==> src/rtl/alu_share_arbiter.sv <==
// Purpose : shares one combinational ALU between two valid/ready requesters, round-robin on ties.
// Latency : an operation accepted in cycle T shows up in the response slot in cycle T+1; 1 op/cycle sustained.
// Backpressure: a held response (rsp_valid & !rsp_ready) drops both readies and freezes the slot.
//
// Ports:
//   clk, reset                 clock, synchronous active-high reset
//   req{0,1}_valid/_ready      request handshake per requester
//   req{0,1}_a/_b/_ctrl/_sub   operands and ALU control of each requester
//   alu_a/_b/_ctrl/_sub        operands/control driven to the shared ALU
//   alu_result/_zero           combinational ALU outputs
//   rsp_valid/_ready           one-entry response slot handshake
//   rsp_id/_result/_zero       owner and registered ALU outputs of the held response
//   op_count                   accepted operations since reset, wraps modulo 2^CNT_W
module alu_share_arbiter #(
    parameter int WIDTH = 32,
    parameter int CNT_W = 16
) (
    input  logic             clk,
    input  logic             reset,

    input  logic             req0_valid,
    output logic             req0_ready,
    input  logic [WIDTH-1:0] req0_a,
    input  logic [WIDTH-1:0] req0_b,
    input  logic [2:0]       req0_ctrl,
    input  logic             req0_sub,

    input  logic             req1_valid,
    output logic             req1_ready,
    input  logic [WIDTH-1:0] req1_a,
    input  logic [WIDTH-1:0] req1_b,
    input  logic [2:0]       req1_ctrl,
    input  logic             req1_sub,

    output logic [WIDTH-1:0] alu_a,
    output logic [WIDTH-1:0] alu_b,
    output logic [2:0]       alu_ctrl,
    output logic             alu_sub,
    input  logic [WIDTH-1:0] alu_result,
    input  logic             alu_zero,

    output logic             rsp_valid,
    input  logic             rsp_ready,
    output logic             rsp_id,
    output logic [WIDTH-1:0] rsp_result,
    output logic             rsp_zero,
    output logic [CNT_W-1:0] op_count
);

    // Contents of the response slot, kept together so load/hold/reset act on one bus.
    typedef struct packed {
        logic             id;
        logic             zero;
        logic [WIDTH-1:0] result;
    } rsp_t;

    rsp_t             rsp_q;
    logic             rsp_valid_q;
    logic             last_grant_q;
    logic [CNT_W-1:0] op_count_q;

    logic slot_free;
    logic grant_vld;
    logic grant_id;
    logic accept;

    // The slot can take a new result if it is empty or being drained this cycle.
    assign slot_free = !rsp_valid_q || rsp_ready;

    // A lone requester always wins; on a tie the one not served last wins.
    always_comb begin
        grant_vld = req0_valid || req1_valid;
        grant_id  = 1'b0;
        if (req0_valid && req1_valid) begin
            grant_id = ~last_grant_q;
        end else if (req1_valid) begin
            grant_id = 1'b1;
        end
    end

    assign accept     = grant_vld && slot_free;
    assign req0_ready = accept && (grant_id == 1'b0);
    assign req1_ready = accept && (grant_id == 1'b1);

    // The ALU sees the granted requester even while the slot is blocked, so its
    // result is already settled when the slot frees up; zeros when nobody asks.
    always_comb begin
        alu_a    = '0;
        alu_b    = '0;
        alu_ctrl = 3'b000;
        alu_sub  = 1'b0;
        if (grant_vld) begin
            if (grant_id) begin
                alu_a    = req1_a;
                alu_b    = req1_b;
                alu_ctrl = req1_ctrl;
                alu_sub  = req1_sub;
            end else begin
                alu_a    = req0_a;
                alu_b    = req0_b;
                alu_ctrl = req0_ctrl;
                alu_sub  = req0_sub;
            end
        end
    end

    always_ff @(posedge clk) begin
        if (reset) begin
            rsp_q        <= '0;
            rsp_valid_q  <= 1'b0;
            // Pointing at requester 1 makes requester 0 win the first tie.
            last_grant_q <= 1'b1;
            op_count_q   <= '0;
        end else begin
            if (accept) begin
                // Covers the drain+accept case too: the new result overwrites the old.
                rsp_q.id     <= grant_id;
                rsp_q.zero   <= alu_zero;
                rsp_q.result <= alu_result;
                rsp_valid_q  <= 1'b1;
                last_grant_q <= grant_id;
                op_count_q   <= op_count_q + 1'b1;
            end else if (rsp_ready) begin
                // Drained with nothing new: only the valid bit drops, data is left as is.
                rsp_valid_q  <= 1'b0;
            end
        end
    end

    assign rsp_valid  = rsp_valid_q;
    assign rsp_id     = rsp_q.id;
    assign rsp_zero   = rsp_q.zero;
    assign rsp_result = rsp_q.result;
    assign op_count   = op_count_q;

endmodule

==> config.mk <==
export PLATFORM = asap7
export DESIGN_NAME = alu_share_arbiter
export DESIGN_NICKNAME = d
export VERILOG_FILES = /design/src/rtl/alu_share_arbiter.sv
export SDC_FILE = /design/constraint.sdc
export NUM_CORES = 1
export LEC_CHECK = 0
export ABC_AREA = 0
export ABC_CLOCK_PERIOD_IN_PS = 455
export BUFFER_PORTS_ARGS = -buffer_cell BUFx2_ASAP7_75t_R
export CORE_UTILIZATION = 38
export CORNER = WC
export CTS_CLUSTER_SIZE = 16
export DETAILED_ROUTE_END_ITERATION = 7
export GPL_ROUTABILITY_DRIVEN = 0
export PLACE_DENSITY_LB_ADDON = 0.1
export REMOVE_ABC_BUFFERS = 1
export SYNTH_ARGS = -nofsm -noshare
export SYNTH_HDL_FRONTEND = slang
export SYNTH_SLANG_ARGS = --single-unit
==> constraint.sdc <==
# times in ps, capacitances in fF
create_clock -name clk -period 455 [get_ports clk]
set_input_delay 113.75 -clock clk [delete_from_list [all_inputs] [get_ports clk]]
set_output_delay 113.75 -clock clk [all_outputs]
set_load 0.5 [all_outputs]
==> asap7_excerpts/config.mk <==
# Some lines of asap7/config.mk
# A value set with ?= is a default, which the design's own settings replace.
export DONT_USE_CELLS          = *x1p*_ASAP7* *xp*_ASAP7*
export DONT_USE_CELLS          += SDF* ICG*
export IO_PLACER_H             ?= M4
export IO_PLACER_V             ?= M5
export MIN_ROUTING_LAYER       ?= M2
export MIN_CLK_ROUTING_LAYER   ?= M4
export MAX_ROUTING_LAYER       ?= M7
==> asap7_excerpts/tech.lef <==
# Some lines of asap7/lef/asap7_tech_1x_201209.lef
LAYER M1
  TYPE ROUTING ;
  DIRECTION VERTICAL ;
  PITCH 0.036 ;
  WIDTH 0.018 ;
END M1
LAYER M2
  TYPE ROUTING ;
  DIRECTION HORIZONTAL ;
  WIDTH 0.018 ;
  PITCH 0.045 0.036 ;
END M2
LAYER M3
  TYPE ROUTING ;
  DIRECTION VERTICAL ;
  PITCH 0.036 ;
  WIDTH 0.018 ;
END M3
LAYER M4
  TYPE ROUTING ;
  DIRECTION HORIZONTAL ;
  PITCH 0.048 ;
  WIDTH 0.024 ;
END M4
LAYER M5
  TYPE ROUTING ;
  DIRECTION VERTICAL ;
  PITCH 0.048 ;
  WIDTH 0.024 ;
END M5
LAYER M6
  TYPE ROUTING ;
  DIRECTION HORIZONTAL ;
  PITCH 0.064 ;
  WIDTH 0.032 ;
END M6
LAYER M7
  TYPE ROUTING ;
  DIRECTION VERTICAL ;
  PITCH 0.064 ;
  WIDTH 0.032 ;
  TYPE ROUTING ;
  DIRECTION VERTICAL ;
END M7
# Some lines of asap7/lef/asap7sc7p5t_28_R_1x_220121a.lef
SITE asap7sc7p5t
  CLASS CORE ;
  SIZE 0.054 BY 0.270 ;
END asap7sc7p5t
==> asap7_excerpts/setRC.tcl <==
# Some lines of asap7/setRC.tcl
# Resistance in kohm and capacitance in fF, per um of wire. Final timing uses extracted values instead.
set_layer_rc -layer M2 -resistance 4.62311E-02 -capacitance 1.84542E-01
set_layer_rc -layer M3 -resistance 3.63251E-02 -capacitance 1.53955E-01
set_layer_rc -layer M4 -resistance 2.03083E-02 -capacitance 1.89434E-01
set_layer_rc -layer M5 -resistance 1.93005E-02 -capacitance 1.71593E-01
set_layer_rc -layer M6 -resistance 1.18619E-02 -capacitance 1.76146E-01
set_layer_rc -layer M7 -resistance 1.25311E-02 -capacitance 1.47030E-01
set_wire_rc -signal -resistance 3.23151E-02 -capacitance 1.73323E-01
set_wire_rc -clock -resistance 5.13971E-02 -capacitance 1.44549E-01
==> asap7_excerpts/cells.lib <==
/* An excerpt, not the whole library; the values are those that the flow read. Cells: for some kinds
   of gate, the type with the most total area after synthesis. It also covers part of the worst
   setup path after layout. Delay tables are given for some arcs of that path, cut to the rows and
   columns near its slews and loads. Where several tables fit an arc's edges, the slowest sets its
   delay; tables that set no delay on this path are left out. Units and nominal conditions, the same
   in each file, are given once. Other cells, attributes and tables are omitted. */
/* asap7/lib/NLDM/asap7sc7p5t_AO_RVT_SS_nldm_211120.lib.gz */
library (asap7sc7p5t_AO_RVT_SS_nldm_211120) {
  delay_model : table_lookup;
  capacitive_load_unit (1,ff);
  leakage_power_unit : "1pW";
  time_unit : "1ps";
  voltage_unit : "1V";
  nom_temperature : 100;
  nom_voltage : 0.63;
  operating_conditions (PVT_0P63V_100C) {
    process : 1;
    temperature : 100;
    voltage : 0.63;
  }
  lu_table_template (delay_template_7x7_x1) {
    variable_1 : input_net_transition;
    variable_2 : total_output_net_capacitance;
  }
  cell (AO21x1_ASAP7_75t_R) {
    area : 0.08748;
    leakage_power () {
      value : 1595.57;
    }
    pin (Y) {
      direction : output;
      function : "(A1 * A2) + (B)";
      timing () {
        related_pin : "B";
        timing_sense : positive_unate;
        timing_type : combinational;
        when : "(!A1 * A2)";
        cell_rise (delay_template_7x7_x1) {
          index_1 ("10, 20, 40");
          index_2 ("0.72, 1.44");
          values ( \
            "21.4816, 26.4092", \
            "25.0036, 29.9268", \
            "30.6768, 35.6699" \
          );
        }
      }
    }
    pin (A1) {
      direction : input;
      capacitance : 0.514506;
      rise_capacitance : 0.514506;
      fall_capacitance : 0.50706;
    }
    pin (A2) {
      direction : input;
      capacitance : 0.528252;
      rise_capacitance : 0.528014;
      fall_capacitance : 0.528252;
    }
    pin (B) {
      direction : input;
      capacitance : 0.529141;
      rise_capacitance : 0.525341;
      fall_capacitance : 0.529141;
    }
  }
}
/* asap7/lib/NLDM/asap7sc7p5t_INVBUF_RVT_SS_nldm_220122.lib.gz */
library (asap7sc7p5t_INVBUF_RVT_SS_nldm_211120) {
  lu_table_template (delay_template_7x7_x1) {
    variable_1 : input_net_transition;
    variable_2 : total_output_net_capacitance;
  }
  cell (BUFx6f_ASAP7_75t_R) {
    area : 0.1458;
    pin (Y) {
      direction : output;
      function : "A";
      timing () {
        related_pin : "A";
        timing_sense : positive_unate;
        timing_type : combinational;
        cell_rise (delay_template_7x7_x1) {
          index_1 ("20, 40, 80");
          index_2 ("2.88, 5.76, 11.52, 23.04");
          values ( \
            "26.0903, 29.8465, 36.5101, 49.2132", \
            "32.6793, 36.4116, 43.1712, 55.8653", \
            "41.9632, 45.89, 52.7456, 65.4894" \
          );
        }
      }
    }
    pin (A) {
      direction : input;
      capacitance : 1.11924;
      rise_capacitance : 1.11924;
      fall_capacitance : 1.11802;
    }
  }
}
/* asap7/lib/NLDM/asap7sc7p5t_OA_RVT_SS_nldm_211120.lib.gz */
library (asap7sc7p5t_OA_RVT_SS_nldm_211120) {
  lu_table_template (delay_template_7x7_x1) {
    variable_1 : input_net_transition;
    variable_2 : total_output_net_capacitance;
  }
  cell (OA211x2_ASAP7_75t_R) {
    area : 0.11664;
    leakage_power () {
      value : 2244.72;
    }
    pin (Y) {
      direction : output;
      function : "(A1 * B * C) + (A2 * B * C)";
    }
    pin (A1) {
      direction : input;
      capacitance : 0.452518;
      rise_capacitance : 0.450054;
      fall_capacitance : 0.452518;
    }
    pin (A2) {
      direction : input;
      capacitance : 0.481403;
      rise_capacitance : 0.481403;
      fall_capacitance : 0.480953;
    }
    pin (B) {
      direction : input;
      capacitance : 0.364942;
      rise_capacitance : 0.364942;
      fall_capacitance : 0.359935;
    }
    pin (C) {
      direction : input;
      capacitance : 0.375156;
      rise_capacitance : 0.375156;
      fall_capacitance : 0.368269;
    }
  }
  cell (OAI21x1_ASAP7_75t_R) {
    area : 0.11664;
    pin (Y) {
      direction : output;
      function : "(!A1 * !A2) + (!B)";
      timing () {
        related_pin : "A2";
        timing_sense : negative_unate;
        timing_type : combinational;
        cell_rise (delay_template_7x7_x1) {
          index_1 ("20, 40, 80");
          index_2 ("0.72, 1.44, 2.88, 5.76");
          values ( \
            "18.913, 23.5581, 32.7193, 51.0865", \
            "23.016, 28.2691, 37.8724, 56.1437", \
            "28.5238, 35.1494, 46.5346, 66.335" \
          );
        }
      }
    }
    pin (A1) {
      direction : input;
      capacitance : 1.02824;
      rise_capacitance : 1.02824;
      fall_capacitance : 1.01848;
    }
    pin (A2) {
      direction : input;
      capacitance : 0.874367;
      rise_capacitance : 0.874367;
      fall_capacitance : 0.872499;
    }
    pin (B) {
      direction : input;
      capacitance : 1.16756;
      rise_capacitance : 1.16664;
      fall_capacitance : 1.16756;
    }
  }
}
/* asap7/lib/NLDM/asap7sc7p5t_SEQ_RVT_SS_nldm_220123.lib */
library (asap7sc7p5t_SEQ_RVT_SS_nldm_220123) {
  lu_table_template (delay_template_7x7) {
    variable_1 : input_net_transition;
    variable_2 : total_output_net_capacitance;
  }
  cell (DFFHQNx1_ASAP7_75t_R) {
    area : 0.2916;
    leakage_power () {
      value : 3148.24;
    }
    pin (QN) {
      direction : output;
      function : "IQN";
      timing () {
        related_pin : "CLK";
        timing_sense : non_unate;
        timing_type : rising_edge;
        cell_fall (delay_template_7x7) {
          index_1 ("40, 80");
          index_2 ("1.44, 2.88");
          values ( \
            "89.5065, 102.591", \
            "100.137, 113.216" \
          );
        }
      }
    }
    pin (CLK) {
      direction : input;
      capacitance : 0.446638;
      rise_capacitance : 0.446567;
      fall_capacitance : 0.446638;
    }
    pin (D) {
      direction : input;
      capacitance : 0.524726;
      rise_capacitance : 0.524726;
      fall_capacitance : 0.518657;
    }
    ff (IQN,IQNN) {
      clocked_on : "CLK";
      next_state : "!D";
    }
  }
}
/* asap7/lib/NLDM/asap7sc7p5t_SIMPLE_RVT_SS_nldm_211120.lib.gz */
library (asap7sc7p5t_SIMPLE_RVT_SS_nldm_211120) {
  lu_table_template (delay_template_7x7_x1) {
    variable_1 : input_net_transition;
    variable_2 : total_output_net_capacitance;
  }
  cell (AND3x1_ASAP7_75t_R) {
    area : 0.08748;
    leakage_power () {
      value : 1507.8;
    }
    pin (Y) {
      direction : output;
      function : "(A * B * C)";
      timing () {
        related_pin : "C";
        timing_sense : positive_unate;
        timing_type : combinational;
        cell_rise (delay_template_7x7_x1) {
          index_1 ("10, 20, 40");
          index_2 ("0.72, 1.44");
          values ( \
            "35.3801, 41.2775", \
            "37.4584, 43.3285", \
            "41.2338, 47.1267" \
          );
        }
      }
    }
    pin (A) {
      direction : input;
      capacitance : 0.548668;
      rise_capacitance : 0.547046;
      fall_capacitance : 0.548668;
    }
    pin (B) {
      direction : input;
      capacitance : 0.511133;
      rise_capacitance : 0.511133;
      fall_capacitance : 0.501984;
    }
    pin (C) {
      direction : input;
      capacitance : 0.510343;
      rise_capacitance : 0.510343;
      fall_capacitance : 0.499426;
    }
  }
}
The excerpt's cells in the synthesized netlist.
Cells by type: DFFHQNx1 (number 52, area of all instances 15.163 sq um); AND3x1 (number 75, area of all instances 6.561 sq um); AO21x1 (number 69, area of all instances 6.036 sq um); OA211x2 (number 34, area of all instances 3.966 sq um); OAI21x1 (number 9, area of all instances 1.050 sq um); BUFx6f (number 4, area of all instances 0.583 sq um); types not in the excerpt (19) (number 199, area of all instances 15.309 sq um); all cells (number 442, area of all instances 48.668 sq um).

Worst setup path after layout, arc by arc. Loads are pin plus wire capacitance. Wire resistance can move a delay away from a plain table lookup.

Path type: reg2out. Clock arrival at the launching flip-flop: 83.9 ps.

Arcs: DFFHQNx1 (arc CLK->QN, edge in and out rise->fall, input wire delay 0.0 ps, input slew 42.4 ps, fanout 3, load capacitance 2.26 fF, cell delay 97.5 ps, output arrival 181.4 ps); OAI21x1 (arc A2->Y, edge in and out fall->rise, input wire delay 0.2 ps, input slew 49.4 ps, fanout 2, load capacitance 1.75 fF, cell delay 32.0 ps, output arrival 213.6 ps); BUFx6f (arc A->Y, edge in and out rise->rise, input wire delay 0.2 ps, input slew 41.6 ps, fanout 5, load capacitance 9.89 fF, cell delay 41.0 ps, output arrival 254.7 ps); BUFx6f (arc A->Y, edge in and out rise->rise, input wire delay 0.7 ps, input slew 31.7 ps, fanout 10, load capacitance 6.94 fF, cell delay 34.5 ps, output arrival 289.9 ps); AND3x1 (arc C->Y, edge in and out rise->rise, input wire delay 1.7 ps, input slew 24.3 ps, fanout 1, load capacitance 0.58 fF, cell delay 37.2 ps, output arrival 328.7 ps); AO21x1 (arc B->Y, edge in and out rise->rise, input wire delay 0.0 ps, input slew 18.4 ps, fanout 1, load capacitance 0.96 fF, cell delay 26.0 ps, output arrival 354.8 ps); BUFx2 (arc A->Y, edge in and out rise->rise, input wire delay 0.1 ps, input slew 20.8 ps, fanout 1, load capacitance 0.74 fF, cell delay 27.6 ps, output arrival 382.5 ps).

Arrival: 382.6 ps. Data required time: 341.2 ps. Setup slack: -41.3 ps.

==> results.cfg <==
[power_and_ir_drop]
p_seq_share_pct = 39.8
clkPwrFrac_pct = 25.8
pwr-share-comb_pct = 34.4
total_power_uw = 298.9
internal_power_uw = 219.1
leakagePower_uw = 0.9321
power_density_mw_per_mm2 = 4130
ir_drop_uv = 3032
sw_frac_of_total_pct = 26.39
p_switching_uw = 78.89

[floorplan]
die_x_um = 13.32
initial_core_util_pct = 38.95
num_rows = 41
io_pins = 295
fp.dieH_um = 13.32
die_area_um2 = 177.3
core_area_um2 = 124.9

[sta]
hold_viol = 0
finalSetupViolCount = 70
period_needed_ps = 496.3
drv_slew = 0
period_share_pct = 109.1
slew-limit-headroom_pct = 68.54
worst_pin_slew_ps = 100.7
layout_setup_ws_ps = -41.35
rsz0062_at_grt = true
max_freq_ghz = 2.015
finClkSkew_ps = 5.252

[drt]
dr_wl_m4_um = 240
drt-total-wl_mm = 1.599
wl_m2_um = 526
post_drt_wl_per_cell_um = 2.034
drt_first_pass_iters = 4
drc = 0
vias_per_cell = 6.388
postRouteAntennaNets = 0
dr_total_vias = 5021
m3WireLength_um = 649
drt_iter0_markers = 106

[finish]
area_growth_pct = 48.71
nets = 877
finalNonFillerCells = 786
drive_gt1_share_pct = 54.83
antenna_cells = 0
stdcell_area_um2 = 72.38
num-fill-cells = 723

[clocking]
holdBufCountCts = 0
clkSinkCount = 52
clk_latency_ps = 85
tritoncts = built
clk_pin_slew_ps = 42
htree_levels = 2
cts-root-buf = BUFx4
clock_path_buffers = 2
numCtsBuffers = 5

[synthesis]
yosysUniqueCellTypes = 25
syn_area_per_cell_um2 = 0.1101
syn_area_um2 = 48.67
synthCells = 442
yosysWarnings = 1
synth.most_common_cell = AND3x1
synthFlopType = DFFHQNx1
synthArstFlopShare_pct = 0
synth.top_cells.by_count = 75 x AND3x1, 69 x AO21x1, 54 x INVx1
ys_seq_area_share_pct = 31.16
synth_top_area_share_pct = 31.16
synth_area_leaders = DFFHQNx1 31%, AND3x1 13%, AO21x1 12%
synth_top_cell_by_area = DFFHQNx1
ys_seq_elements = 52

[grt]
grt_max_degree = 37
grt_overflow_total = 0
gr-usage-all-layers_pct = 10.48
grt_pass1_wl_mm = 2.414
grt_pass1_vias = 4892

[place]
port_buffers = 294
dp_slack_ps = -6.664
dp_hpwl_mm = 1.290
numPlacedInstances = 770
dpl-instance-area_um2 = 68.83

[run_status]
violations = negative setup slack
status = finished with violations

[worst_setup_path]
critPathBufInv = 3
worstPathRequired_ps = 341
critical_path_class = reg -> out
critPathLaunchType = register
end_kind = output pin
cp_max_fo = 10
path_cells = OAI21x1 > BUFx6f > BUFx6f > AND3x1 > AO21x1 > BUFx2
crit_arrival_ps = 383
slowest_delay_ps = 97
crit_top_cell = BUFx6f
slowest_stage = DFFHQNx1
path_delay_family = buffers and inverters

[worst_hold_path]
hp-class = in -> reg

[run]
drv_cap = 0
[state kept, by name, indices dropped and copies added (netlist names)]
name,count
last_grant_q,1
rsp_zero,1
rsp_result,32
rsp_valid,1
rsp_id,1
op_count,16
[final cells by class]
cell class	instances	area (um^2)	share of cell area, %
Timing Repair Buffer	323	25.56	35.31
Multi-Input combinational cell	267	25.41	35.11
Sequential cell	52	15.16	20.95
Tap cell	82	2.391	3.304
Inverter	54	2.377	3.284
Clock buffer	7	1.152	1.591
Clock inverter	1	0.3208	0.4432
[worst register-to-register path, stage delays in order, from the launching register on]
cell,delay [ps]
DFFHQNx1,108
OR4x1,84
OR5x1,102
OAI21x1,25
AND3x2,44
[through the flow]
stage,TNS (ps),hold slack [ps],utilization [%]
floorplan,-18999,99.48,-
global route,-3612,46.38,57.93
detailed placement,-68.93,105.4,55.09
global placement,-44.65,102.9,55.09
CTS,-2550,47.25,57.80
finish,-2471,49.75,57.93
[cells in the final DEF, fill, tap and decap left out, drive strengths merged]
cell type / netlist / final
INV: 54 / 54
OA21: 2 / 2
AND2: 6 / 6
OAI22: 1 / 1
CKINVDC: 0 / 1
BUF: 69 / 330
AND3: 77 / 77
OA211: 34 / 34
AOI21: 2 / 2
NOR2: 3 / 3
AO21: 69 / 69
NAND2: 37 / 37
OR2: 4 / 4
DFFHQN: 52 / 52
OR3: 12 / 12
XNOR2: 4 / 4
OR4: 3 / 3
OR5: 4 / 4
OAI21: 9 / 9
[cells by family after synthesis]
group | synth area share, %
AND/OR/NAND/NOR | 26.72
flip-flops | 31.16
AO/OA/AOI/OAI | 23.91
XOR/XNOR | 1.348
buffers and inverters | 16.87
[path summary, 6_finish.rpt]
check / from / endpoint / depth (start not counted) / slack, ps
worst min-delay path: reset / op_count[11]$_SDFFE_PP0P_ / 2 / 50
worst max-delay path: last_grant_q$_SDFFE_PP1P_ / alu_a[13] / 6 / -41
worst max register to register: op_count[0]$_SDFFE_PP0P_ / op_count[10]$_SDFFE_PP0P_ / 4 / 72
worst min register to register: op_count[15]$_SDFFE_PP0P_ / op_count[15]$_SDFFE_PP0P_ / 2 / 105
[what timing repair did]
item	CTS	global route
gates cloned	4	0
endpoints found under the setup margin	70	70
pin swaps	8	5
setup buffers	4	0
gates resized for setup	55	5
[power groups by stage]
stage / registers, uW / clock network, uW / logic [uW]
after floorplan: 123 / 0 / 46.1
after global placement: 123 / 0 / 95.2
after detailed placement: 123 / 0 / 95.7
after CTS: 119 / 78.2 / 103
after global routing: 119 / 81.0 / 109
final: 119 / 77.1 / 103
[metal layers]
| metal | vias up | part of all wire [%] | track usage [%] |
|---|---|---|---|
| M5 | 0 | 11 | 6.517 |
| M7 | - | 0 | 0 |
| M6 | 0 | 0 | 0 |
| M1 | 1981 | - | - |
| M2 | 2409 | 33 | 21.17 |
| M3 | 436 | 41 | 18.09 |
| M4 | 195 | 15 | 6.623 |
No activity file was read; power rests on OpenSTA's default activity.
